$ cat config.mk
export PLATFORM = asap7
export DESIGN_NAME = mem_port_arbiter
export DESIGN_NICKNAME = d
export VERILOG_FILES = /design/src/rtl/mem_arb_pkg.sv /design/src/rtl/arb_priority.sv /design/src/rtl/mem_port_arbiter.sv
export SDC_FILE = /design/constraint.sdc
export NUM_CORES = 1
export LEC_CHECK = 0
export BUFFER_PORTS_ARGS = -buffer_cell BUFx4_ASAP7_75t_R
export CAP_MARGIN = 40
export CORE_UTILIZATION = 45
export CORNER = TC
export CTS_BUF_LIST = BUFx4_ASAP7_75t_R BUFx8_ASAP7_75t_R BUFx16f_ASAP7_75t_R
export DETAILED_ROUTE_END_ITERATION = 16
export PLACE_DENSITY = 0.75
export SLEW_MARGIN = 25
export SYNTH_ARGS = -nofsm -noshare
export SYNTH_HDL_FRONTEND = slang
export SYNTH_SLANG_ARGS = --single-unit
export TNS_END_PERCENT = 20
$ cat constraint.sdc
# times in ps, capacitances in fF
create_clock -name clk -period 280 [get_ports clk]
set_clock_uncertainty 20 [all_clocks]
set_input_delay 28 -clock clk [delete_from_list [all_inputs] [get_ports clk]]
set_output_delay 28 -clock clk [all_outputs]
set_load 0.5 [all_outputs]
$ cat src/rtl/mem_arb_pkg.sv
// Shared definitions for the unified memory-port arbiter.
//   state_t : arbiter FSM states
//   owner_t : which requester owns the transaction in flight
//   MAX_D_STREAK_DEF : default number of back-to-back data grants while fetch waits
package mem_arb_pkg;

    typedef enum logic [1:0] {
        IDLE = 2'd0,
        REQ  = 2'd1,
        WAIT = 2'd2,
        RESP = 2'd3
    } state_t;

    typedef enum logic {
        OWN_IF = 1'b0,
        OWN_D  = 1'b1
    } owner_t;

    localparam int unsigned MAX_D_STREAK_DEF = 4;

endpackage

$ cat src/rtl/arb_priority.sv
// Winner select between fetch and data plus the data-streak counter.
// Ports:
//   clk, reset        : clock, synchronous active-high reset
//   arb_en            : arbitration allowed this cycle (FSM idle)
//   if_req, d_req     : pending requests
//   grant_if, grant_d : one-hot grant, only while arb_en
module arb_priority
    import mem_arb_pkg::*;
#(
    parameter int unsigned MAX_D_STREAK = MAX_D_STREAK_DEF
) (
    input  logic clk,
    input  logic reset,
    input  logic arb_en,
    input  logic if_req,
    input  logic d_req,
    output logic grant_if,
    output logic grant_d
);

    localparam int unsigned SW = (MAX_D_STREAK > 0) ? $clog2(MAX_D_STREAK + 1) : 1;
    localparam logic [SW-1:0] STREAK_MAX = SW'(MAX_D_STREAK);

    logic [SW-1:0] streak;
    logic          d_wins;

    // Data has priority until it has starved a waiting fetch MAX_D_STREAK times.
    assign d_wins   = d_req & (~if_req | (streak < STREAK_MAX));
    assign grant_d  = arb_en & d_wins;
    assign grant_if = arb_en & if_req & ~d_wins;

    always_ff @(posedge clk) begin
        if (reset) begin
            streak <= '0;
        end else if (grant_d) begin
            if (!if_req) begin
                streak <= '0;
            end else if (streak < STREAK_MAX) begin
                streak <= streak + 1'b1;
            end
        end else if (grant_if) begin
            streak <= '0;
        end
    end

endmodule

$ cat src/rtl/mem_port_arbiter.sv
// Shares one 64-bit memory port between instruction fetch and the data stage.
// One transaction at a time: IDLE (arbitrate/capture) -> REQ (hold m_req until m_gnt)
// -> WAIT (until m_rvalid) -> RESP (one-cycle valid to the owner).
// Ports:
//   clk, reset                      : clock, synchronous active-high reset
//   if_req/if_addr/if_rdata/if_valid/if_stall : fetch side (32-bit instruction word)
//   d_req/d_we/d_addr/d_wdata/d_rdata/d_valid/mem_stall : data side
//   flush                           : cancels delivery of an owned fetch
//   m_req/m_we/m_addr/m_wdata/m_gnt/m_rvalid/m_rdata : memory port
// DATA_W is expected to be 64; the instruction word is picked from one half.
module mem_port_arbiter
    import mem_arb_pkg::*;
#(
    parameter int unsigned ADDR_W       = 64,
    parameter int unsigned DATA_W       = 64,
    parameter int unsigned MAX_D_STREAK = MAX_D_STREAK_DEF
) (
    input  logic              clk,
    input  logic              reset,
    input  logic              if_req,
    input  logic [ADDR_W-1:0] if_addr,
    output logic [31:0]       if_rdata,
    output logic              if_valid,
    output logic              if_stall,
    input  logic              d_req,
    input  logic              d_we,
    input  logic [ADDR_W-1:0] d_addr,
    input  logic [DATA_W-1:0] d_wdata,
    output logic [DATA_W-1:0] d_rdata,
    output logic              d_valid,
    output logic              mem_stall,
    input  logic              flush,
    output logic              m_req,
    output logic              m_we,
    output logic [ADDR_W-1:0] m_addr,
    output logic [DATA_W-1:0] m_wdata,
    input  logic              m_gnt,
    input  logic              m_rvalid,
    input  logic [DATA_W-1:0] m_rdata
);

    state_t            state;
    owner_t            owner;
    logic              drop;
    logic [ADDR_W-1:0] addr_q;
    logic [DATA_W-1:0] wdata_q;
    logic              we_q;
    logic              hi_q;
    logic [DATA_W-1:0] rdata_q;
    logic              grant_if;
    logic              grant_d;
    logic              unused_addr_bits;

    assign unused_addr_bits = ^{if_addr[1:0], d_addr[2:0]};

    arb_priority #(
        .MAX_D_STREAK(MAX_D_STREAK)
    ) u_arb_priority (
        .clk     (clk),
        .reset   (reset),
        .arb_en  (state == IDLE),
        .if_req  (if_req),
        .d_req   (d_req),
        .grant_if(grant_if),
        .grant_d (grant_d)
    );

    always_ff @(posedge clk) begin
        if (reset) begin
            state   <= IDLE;
            owner   <= OWN_IF;
            drop    <= 1'b0;
            addr_q  <= '0;
            wdata_q <= '0;
            we_q    <= 1'b0;
            hi_q    <= 1'b0;
            rdata_q <= '0;
        end else begin
            unique case (state)
                IDLE: begin
                    if (grant_d || grant_if) begin
                        state   <= REQ;
                        owner   <= grant_d ? OWN_D : OWN_IF;
                        drop    <= 1'b0;
                        addr_q  <= grant_d ? {d_addr[ADDR_W-1:3], 3'b000}
                                           : {if_addr[ADDR_W-1:3], 3'b000};
                        wdata_q <= grant_d ? d_wdata : '0;
                        we_q    <= grant_d & d_we;
                        hi_q    <= ~grant_d & if_addr[2];
                    end
                end
                REQ: begin
                    // The handshake cannot be withdrawn, so a flush only marks the reply.
                    if (owner == OWN_IF && flush) drop <= 1'b1;
                    if (m_gnt) begin
                        if (m_rvalid) begin
                            state   <= RESP;
                            rdata_q <= m_rdata;
                        end else begin
                            state <= WAIT;
                        end
                    end
                end
                WAIT: begin
                    if (owner == OWN_IF && flush) drop <= 1'b1;
                    if (m_rvalid) begin
                        state   <= RESP;
                        rdata_q <= m_rdata;
                    end
                end
                RESP: begin
                    drop  <= 1'b0;
                    state <= IDLE;
                end
            endcase
        end
    end

    assign m_req   = (state == REQ);
    assign m_we    = we_q;
    assign m_addr  = addr_q;
    assign m_wdata = wdata_q;

    // A flush landing in RESP itself must still suppress the pulse.
    assign if_valid = (state == RESP) & (owner == OWN_IF) & ~drop & ~flush;
    assign d_valid  = (state == RESP) & (owner == OWN_D);
    assign if_rdata = hi_q ? rdata_q[63:32] : rdata_q[31:0];
    assign d_rdata  = rdata_q;

    assign if_stall  = if_req & ~if_valid;
    assign mem_stall = d_req & ~d_valid;

endmodule
==> flow_metrics.tcl, run 1 <==
set metrics [dict create \
    hp-start "d_addr[61]" \
    rr_endpoint "m_addr[15]" \
    rsz0062_at_grt "yes" \
    die_w_um 19.7 \
    max_clock_freq_mhz 2950 \
    yosys.area_share.simple_pct 23.4 \
    ff2ff_path_depth 7 \
    clock-sinks 198 \
    synth_top_area_share_pct 40.9 \
    avgViaCountPerCell 6.91 \
    synthCells 1117 \
    ios 494 \
    hold_viol 63 \
    grt_overflow 0 \
    violations "negative hold slack, negative setup slack" \
    clockBufferDepth 2 \
    multi_input_area_sq_um 67.2 \
    cp.required_ps 232 \
    grt_max_degree 56 \
    root_buffer "BUFx4" \
    portBuffers 485 \
    dpl_cell_area_sq_um 191 \
    crit_start "hi_q" \
    nets 2591 \
    ant_nets 0 \
    clock_latency_ps 110 \
    r2r_setup_slack_ps -20 \
    crit_buf_inv 3 \
    fillers 956 \
    synth_top_cells_by_area "DFFHQNx1 (41%), AOI221x1 (9.3%), OR3x1 (7.8%)" \
    clk_pin_slew_ps 17 \
    wl_m2_um 1760 \
    cp-endpoint "if_rdata[12]" \
    route.m3.wl_um 3110 \
    cts_buffers 17 \
    layout.area.seq_sq_um 57.8 \
    hpwlAfterDp_um 3190 \
    setup_slack_ps -59.2 \
    diodes 0 \
    synth.avg_cell_area_sq_um 0.126 \
    core-area_sq_um 310 \
    wirelength_um 6180 \
    relSlewSlack_pct 62.5 \
    crit_chain "BUFx12f, BUFx6f, NAND2x2, OA21x2, BUFx4" \
    initial_utilization_pct 45.6 \
    cap_violations 0 \
    hold_path.class "input port to flip-flop" \
    cp_num_cells 5 \
    power.density_nw_per_um2 10700 \
    syn_to_final_growth_pct 83.8 \
    crit_family "buffers and inverters" \
    hold_slack_ps -52.2 \
    drt-initial-drc-count 421 \
    std_cell_rows 65 \
    ys_types 26 \
    grt_pass1_wl_um 7220 \
    setup_viol 202 \
    peakVddDrop_mv 6.04 \
    min_path_cells 3 \
    design_area_sq_um 260 \
    routed-wl-m4_um 881 \
    synthAdderAreaFrac_pct 0 \
    power_uw 2780 \
    first_pass_iters 4 \
    drc 0 \
    cts_tree "done" \
    die_h_um 19.7 \
    seq_area_frac_synth_pct 40.9 \
    path_max_fanout 8 \
    yosysWarnings 1 \
    final-instance-count-excl-fill 2470 \
    synth_comb_area_leader "simple AND/OR/NAND/NOR gates" \
    path_class "flip-flop to output pin" \
    fin_crit_sh_pct 121 \
    grt.total_usage_pct 14.8 \
    syn-cell-area_sq_um 141 \
    drv_slew 0 \
    r2r-start "state[0]" \
    globalplace.congestion 0.605 \
    place_inst 1671 \
    detail_route.wl_per_cell_um 2.50 \
    setup_tns_ps -3325 \
    p_leak_uw 0.262 \
    synth-compound-area-share_pct 22.7 \
    drive_above_1_share_pct 68.6 \
    min_period_ps 339 \
    synth-seq-cells 198 \
    cp.arrival_ps 291 \
    finish.utilization_pct 83.8 \
    cts.htree.levels 4 \
    cp_slowest_cell "DFFHQNx2" \
    synthXorXnorAreaFrac_pct 0 \
    via_count 17071 \
    die_area_sq_um 389 \
    status "finished, violations left" \
    yosysTopAreaCell "DFFHQNx1" \
    worstMarginPinSlew_ps 120 \
    crit_path_end_kind "output pin" \
    cp-start-kind "flip-flop" \
    grt_pass1_vias 13609 \
    critPathMaxStageDelay_ps 65 \
]
repair_timing:
item | CTS | global route
setup buffers | 4 | 2
pin swaps | 28 | 21
endpoints found under the setup margin | 37 | 152
hold endpoints to repair | 198 | 198
hold buffers | 344 | 412
gates cloned | 6 | 0
gates resized for setup | 101 | 33
cells in the mapped netlist, drive strengths merged:
master / count
AND2: 72
AND3: 63
AND4: 2
AND5: 1
AO21: 3
AO211: 1
AO32: 67
AOI21: 1
AOI221: 64
BUF: 109
DFFHQN: 198
INV: 204
NAND2: 35
NOR2: 66
OA21: 100
OA211: 3
OR2: 1
OR3: 126
TIELO: 1
flip-flops by register name, indices dropped and copies added, names as in the netlist:
name                   cells
hi_q                       1
u_arb_priority.streak      3
m_we                       1
d_rdata                   64
state                      2
m_wdata                   64
drop                       1
m_addr                    61
owner                      1
cell usage in the layout (no fill, tap or decap), types with 2 or more instances in the layout:
cell type  netlist  layout
AND3x2          58      58
OA21x2         100     100
AO21x2           1       2
BUFx16f          0      20
TIELOx1          1       3
BUFx3           23      23
BUFx2           69     756
AOI221x1        64      64
AO32x1          67      67
INVx2            1       5
NAND2x1         35       2
BUFx4f           3       6
AND4x1           2       2
BUFx12f          0       8
NOR2x1          66      66
INVx3            0       4
BUFx10           0       2
BUFx4            0     453
BUFx6f          14      49
OA211x2          3       3
INVx5            0       5
OR3x1          126     126
BUFx8            0       2
AND3x1           5       5
DFFHQNx1       198     197
INVx1          203     200
NAND2x2          0      33
AND2x2          71      71
per-stage QoR:
| step | setup WS (ps) | hold slack (ps) |
|---|---|---|
| 3_3_place_gp | 12.0 | 41.3 |
| 2_1_floorplan | 25.6 | 20.9 |
| 6_report | -59.2 | -52.2 |
| 4_1_cts | -58.6 | -56.2 |
| 3_5_place_dp | 11.5 | 40.5 |
| 5_1_grt | -69.2 | -55.3 |
worst min-delay path by stage:
stage	end	slack, ps
3_3_place_gp	d_rdata[45]	41
3_5_place_dp	d_rdata[57]	40
6_report	m_addr[61]	-52
2_1_floorplan	d_rdata[0]	21
5_1_grt	m_addr[34]	-55
4_1_cts	m_addr[40]	-56
logic make-up (layout without fill, tap and decap cells):
family / Yosys count / count (layout)
flip-flops: 198 / 198
other: 1 / 3
AO/OA/AOI/OAI: 239 / 239
AND/OR/NAND/NOR: 366 / 366
buffers and inverters: 313 / 1534
report_power, final:
group          leakage [uW]  switching, uW  internal (uW)
logic                 0.207            368            572
clock network        0.0105            366            482
registers            0.0444           44.3            948
total                 0.262            778           2000
layer usage:
layer  track usage [%]  part of all wire (%)  vias to the layer above
M1                   -                     -                     6166
M2                29.1                    28                     8639
M3                28.6                    50                     1809
M4                7.47                    14                      447
M5                7.78                   6.9                        6
M6              0.0163                 0.081                        4
M7              0.0728                 0.097                        -
area by class of cell:
class                      count  area share [%]
timing repair buffer        1298            44.2
clock inverter                10           0.320
inverter                     204            3.47
sequential                   198            22.2
tie                            3          0.0506
multi-input combinational    605            25.9
clock buffer                  22            2.35
tap                          130            1.46
worst min-delay path: cells and delay by family:
| kind | cells | cell delay [ps] |
|---|---|---|
| buffers and inverters | 1 | 21 |
| AND/OR/NAND/NOR | 2 | 42 |
Note: power is estimated with default switching activity, not from simulation.
==> run 2, diff against run 1 <==
--- a/config.mk
+++ b/config.mk
@@ -12,6 +12,7 @@
 export CTS_BUF_LIST = BUFx4_ASAP7_75t_R BUFx8_ASAP7_75t_R BUFx16f_ASAP7_75t_R
 export DETAILED_ROUTE_END_ITERATION = 16
 export PLACE_DENSITY = 0.75
+export RECOVER_POWER = 25
 export SLEW_MARGIN = 25
 export SYNTH_ARGS = -nofsm -noshare
 export SYNTH_HDL_FRONTEND = slang
==> run 2 against run 1 <==
  * Non-clock buffer count is the same
  * Critical endpoint unchanged
  * Core utilization is essentially flat
  * The flow still finishes with violations (negative hold slack, negative setup slack)
  * Maximum frequency is essentially flat
  * Die area is the same
  * Power is essentially flat
==> flow_metrics.tcl, run 2 (same netlist as run 1, synthesis figures left out) <==
set metrics [dict create \
    status "finished, violations left" \
    violations "negative hold slack, negative setup slack" \
    diodes 0 \
    finish.utilization_pct 83.7 \
    path_max_fanout 8 \
    final_cell_mix "BUFx2 (757), BUFx4 (453), INVx1 (200)" \
    place_ws_ps 11.5 \
    setup_slack_ps -59.5 \
    grt_overflow 0 \
    cap_violations 0 \
    rsz0062_at_grt "yes" \
    globalplace.congestion 0.605 \
    initial_utilization_pct 45.6 \
    cts_buffers 17 \
    drv_slew 0 \
    crit_chain "BUFx12f, BUFx6f, NAND2x2, OA21x2, BUFx4" \
    cp-start-kind "flip-flop" \
    root_buffer "BUFx4" \
    ios 494 \
    hpwlAfterDp_um 3190 \
    portBuffers 485 \
    hold_path.class "input port to flip-flop" \
    max_clock_freq_mhz 2950 \
    multi_input_area_sq_um 67.0 \
    drt-initial-drc-count 397 \
    cts.htree.levels 4 \
    clock_latency_ps 110 \
    critPathMaxStageDelay_ps 65 \
    nets 2591 \
    cp.arrival_ps 291 \
    core-area_sq_um 310 \
    grt_pass1_wl_um 7220 \
    cts_tree "done" \
    clock-sinks 198 \
    grt_pass1_vias 13609 \
    drive_above_1_share_pct 68.6 \
    hold_viol 63 \
    power_uw 2780 \
    p_leak_uw 0.262 \
    die_area_sq_um 389 \
    fin_crit_sh_pct 121 \
    path_class "flip-flop to output pin" \
    avgViaCountPerCell 6.96 \
    first_pass_iters 6 \
    power.density_nw_per_um2 10700 \
    drc 0 \
    die_w_um 19.7 \
    worstMarginPinSlew_ps 117 \
    grt_max_degree 56 \
    cp_slowest_cell "DFFHQNx2" \
    via_count 17186 \
    crit_path_end_kind "output pin" \
    layout.area.seq_sq_um 57.8 \
    die_h_um 19.7 \
    detail_route.wl_per_cell_um 2.50 \
    ant_nets 0 \
    wirelength_um 6180 \
    setup_viol 220 \
    r2r_setup_slack_ps -22 \
    hold_slack_ps -52.4 \
    clk_pin_slew_ps 17 \
    peakVddDrop_mv 6.04 \
    syn_to_final_growth_pct 83.8 \
    grt.total_usage_pct 14.8 \
    fillers 957 \
    cp.required_ps 232 \
    std_cell_rows 65 \
    min_period_ps 339 \
    relSlewSlack_pct 63.4 \
    clockBufferDepth 2 \
    setup_tns_ps -3510 \
    final_common_cell "BUFx2" \
]
## run 2: cell count changes in the layout (fill, tap and decap cells not counted)
cell | before | now
NAND2x2 | 33 | 32
AND2x2 | 71 | 72
BUFx3 | 23 | 22
BUFx2 | 756 | 757
AND2x4 | 1 | 0
NAND2x1 | 2 | 3
## run 2: where the power goes
| part | switching (uW) | total [uW] | internal, uW |
|---|---|---|---|
| Combinational | 367 | 939 | 571 |
| Clock | 367 | 849 | 482 |
| Sequential | 44.4 | 993 | 948 |
## run 2: what timing repair did
item / in CTS / in global routing
hold buffers: 344 / 412
cloned: 6 / 0
setup buffers: 4 / 2
endpoints found under the setup margin: 37 / 152
gates resized for setup: 101 / 33
endpoints found under the hold margin: 198 / 198
pin swaps: 28 / 21
## run 2: critical path: cells and delay by family, from the launching register on
kind                   cells  cell delay (ps)
buffers and inverters      3               77
flip-flops                 1               65
AND/OR/NAND/NOR            1               12
AO/OA/AOI/OAI              1               24
## run 2: layout make-up
type,count,area share (%)
clock inverters,10,0.320
inverters,204,3.47
multi-input cells,605,25.8
flip-flops and latches,198,22.3
tie cells,3,0.0506
clock buffers,22,2.35
well taps,130,1.46
repair buffers,1298,44.2
## run 2: metal layers
metal | track usage, % | routed length, um
M2 | 29.1 | 1750
M3 | 28.6 | 3090
M4 | 7.47 | 903
M5 | 7.78 | 428
M6 | 0.0163 | 8
M7 | 0.0728 | 3
## run 2: final timing paths
path | from | endpoint | cells after the start
hold reg to reg | d_rdata[45] | d_rdata[45] | 1
setup / recovery | hi_q | if_rdata[12] | 5
hold / removal | d_addr[61] | m_addr[61] | 3
setup reg to reg | state[0] | m_addr[15] | 7
## run 2: stage by stage
stage / instances / area (sq um)
floorplan: 1119 / 141
global placement: 1669 / 191
detailed placement: 1671 / 191
CTS: 2056 / 228
global route: 2470 / 259
finish: 2470 / 259
==> run 3, diff against run 2 <==
--- a/config.mk
+++ b/config.mk
@@ -10,9 +10,12 @@
 export CORE_UTILIZATION = 45
 export CORNER = TC
 export CTS_BUF_LIST = BUFx4_ASAP7_75t_R BUFx8_ASAP7_75t_R BUFx16f_ASAP7_75t_R
+export CTS_CLUSTER_DIAMETER = 40
 export DETAILED_ROUTE_END_ITERATION = 16
 export PLACE_DENSITY = 0.75
 export RECOVER_POWER = 25
+export REMOVE_ABC_BUFFERS = 1
+export SKIP_CTS_REPAIR_TIMING = 1
 export SLEW_MARGIN = 25
 export SYNTH_ARGS = -nofsm -noshare
 export SYNTH_HDL_FRONTEND = slang
==> run 3 against run 2 <==
  * The flow still finishes with violations (negative hold slack, negative setup slack)
  * Worst setup slack got worse by 3.9 ps
  * Via count decreased by 20%
  * Core utilization decreased by 11 points
  * Critical path type unchanged
  * Critical endpoint is now if_rdata[29]
  * Largest power group unchanged
  * Highest routed layer is now M5
==> flow_metrics.tcl, run 3 (same netlist as run 1, synthesis figures left out) <==
set metrics [dict create \
    grt_pass1_wl_um 6060 \
    grt.total_usage_pct 12.4 \
    die_w_um 19.7 \
    nets 2159 \
    wirelength_um 4540 \
    fin_crit_sh_pct 123 \
    hold_slack_ps -54.9 \
    cp.required_ps 232 \
    min_path_cells 3 \
    ios 494 \
    crit_path_end_kind "output pin" \
    cp-start-kind "flip-flop" \
    ff2ff_path_depth 7 \
    max_clock_freq_mhz 2910 \
    setup_tns_ps -3258 \
    crit_family "flip-flops" \
    cap_violations 0 \
    p_comb_share_pct 29.2 \
    cts_buffers 17 \
    std_cell_rows 65 \
    worstMarginPinSlew_ps 121 \
    die_h_um 19.7 \
    clockBufferDepth 2 \
    die_area_sq_um 389 \
    first_pass_iters 4 \
    hold_path_end "m_addr[32]" \
    path_class "flip-flop to output pin" \
    crit_buf_inv 2 \
    root_buffer "BUFx4" \
    switching_share_pct 27.6 \
    p_leak_uw 0.223 \
    final-instance-count-excl-fill 2038 \
    final_cell_mix "BUFx4 (483), BUFx2 (342), INVx1 (201)" \
    portBuffers 485 \
    via_count 13733 \
    p_int_uw 1910 \
    grt_overflow 0 \
    syn_to_final_growth_pct 59.7 \
    power.density_nw_per_um2 11700 \
    drc 0 \
    min_period_ps 343 \
    initial_utilization_pct 45.6 \
    rr_endpoint "m_addr[41]" \
    r2r-start "state[0]" \
    hp-start "if_addr[32]" \
    relSlewSlack_pct 62.1 \
    cts_tree "done" \
    drive_above_1_share_pct 59.7 \
    detail_route.wl_per_cell_um 2.23 \
    final_common_cell "BUFx4" \
    drt-initial-drc-count 228 \
    hpwlAfterDp_um 3090 \
    diodes 0 \
    setup_slack_ps -63.4 \
    clock_latency_ps 110 \
    r2r_setup_slack_ps -23 \
    peakVddDrop_mv 5.17 \
    cp_slowest_cell "DFFHQNx2" \
    core-area_sq_um 310 \
    dpl_cell_area_sq_um 190 \
    ant_nets 0 \
    drv_slew 0 \
    clock-sinks 198 \
    cp.arrival_ps 295 \
    seq_power_share_pct 37.3 \
    violations "negative hold slack, negative setup slack" \
    design_area_sq_um 225 \
    grt_pass1_vias 11053 \
    avgViaCountPerCell 6.74 \
    p_clk_share_pct 33.5 \
    rsz0062_at_grt "yes" \
    path_max_fanout 24 \
    crit_chain "BUFx12f, NAND2x1, OA21x2, BUFx4" \
    netSwitchingPower_uw 730 \
    clk_pin_slew_ps 19 \
    hold_path.class "input port to flip-flop" \
    setup_viol 162 \
    hold_viol 189 \
    status "finished, violations left" \
    cts.htree.levels 4 \
    grt_max_degree 67 \
    critPathMaxStageDelay_ps 76 \
    place_inst 1662 \
    globalplace.congestion 0.608 \
]
-- run 3: cell types whose count changed in the layout (fill, tap and decap cells not counted), sizes merged --
| cell | change |
|---|---|
| CKINVDC | +8 |
| INV | -6 |
| BUF | -434 |
-- run 3: area by class of cell --
type                            instances  area (sq um)
Fill cell                            1362          84.5
Sequential cell                       198          57.8
Clock buffer                           20          5.98
Inverter                              204          8.98
Tap cell                              130          3.79
Tie cell                                3         0.131
Clock inverter                         12          3.05
Multi-Input combinational cell        605          65.2
Timing Repair Buffer                  866          80.5
-- run 3: worst max-delay path by stage --
stage | from | end | slack [ps] | cells after the start
6_report | hi_q | if_rdata[29] | -63 | 4
5_1_grt | hi_q | if_rdata[24] | -73 | 4
4_1_cts | hi_q | if_rdata[24] | -76 | 4
3_5_place_dp | state[1] | m_addr[34] | 10 | 5
3_3_place_gp | state[1] | m_addr[34] | 14 | 5
2_1_floorplan | m_rvalid | d_rdata[0] | -379 | 3
-- run 3: metrics by stage --
step	total power, uW	setup WS [ps]	utilization [%]
2_1_floorplan	1360	-379	-
3_3_place_gp	1680	14.2	61.2
3_5_place_dp	1690	10.4	61.4
4_1_cts	2550	-75.8	64.3
5_1_grt	2700	-72.9	72.7
6_report	2640	-63.4	72.7
-- run 3: power by group through the flow --
stage                     clock (uW)  sequential [uW]  combinational (uW)
after floorplan                    0             1010                 351
after global placement             0             1010                 668
after detailed placement           0             1010                 675
after CTS                        891              984                 677
after global routing             915              986                 803
final                            884              984                 771
-- run 3: routing by layer --
metal	GRT usage [%]	wire length [um]	vias to the layer above
M1	-	-	5302
M2	24.5	1390	7004
M3	21.3	2020	1132
M4	9.86	789	295
M5	6.47	341	0
M6	0	0	0
M7	0	0	-
-- run 3: worst min-delay path, stage by stage --
cell    delay, ps
BUFx4          21
OR3x1          25
AND3x2         16
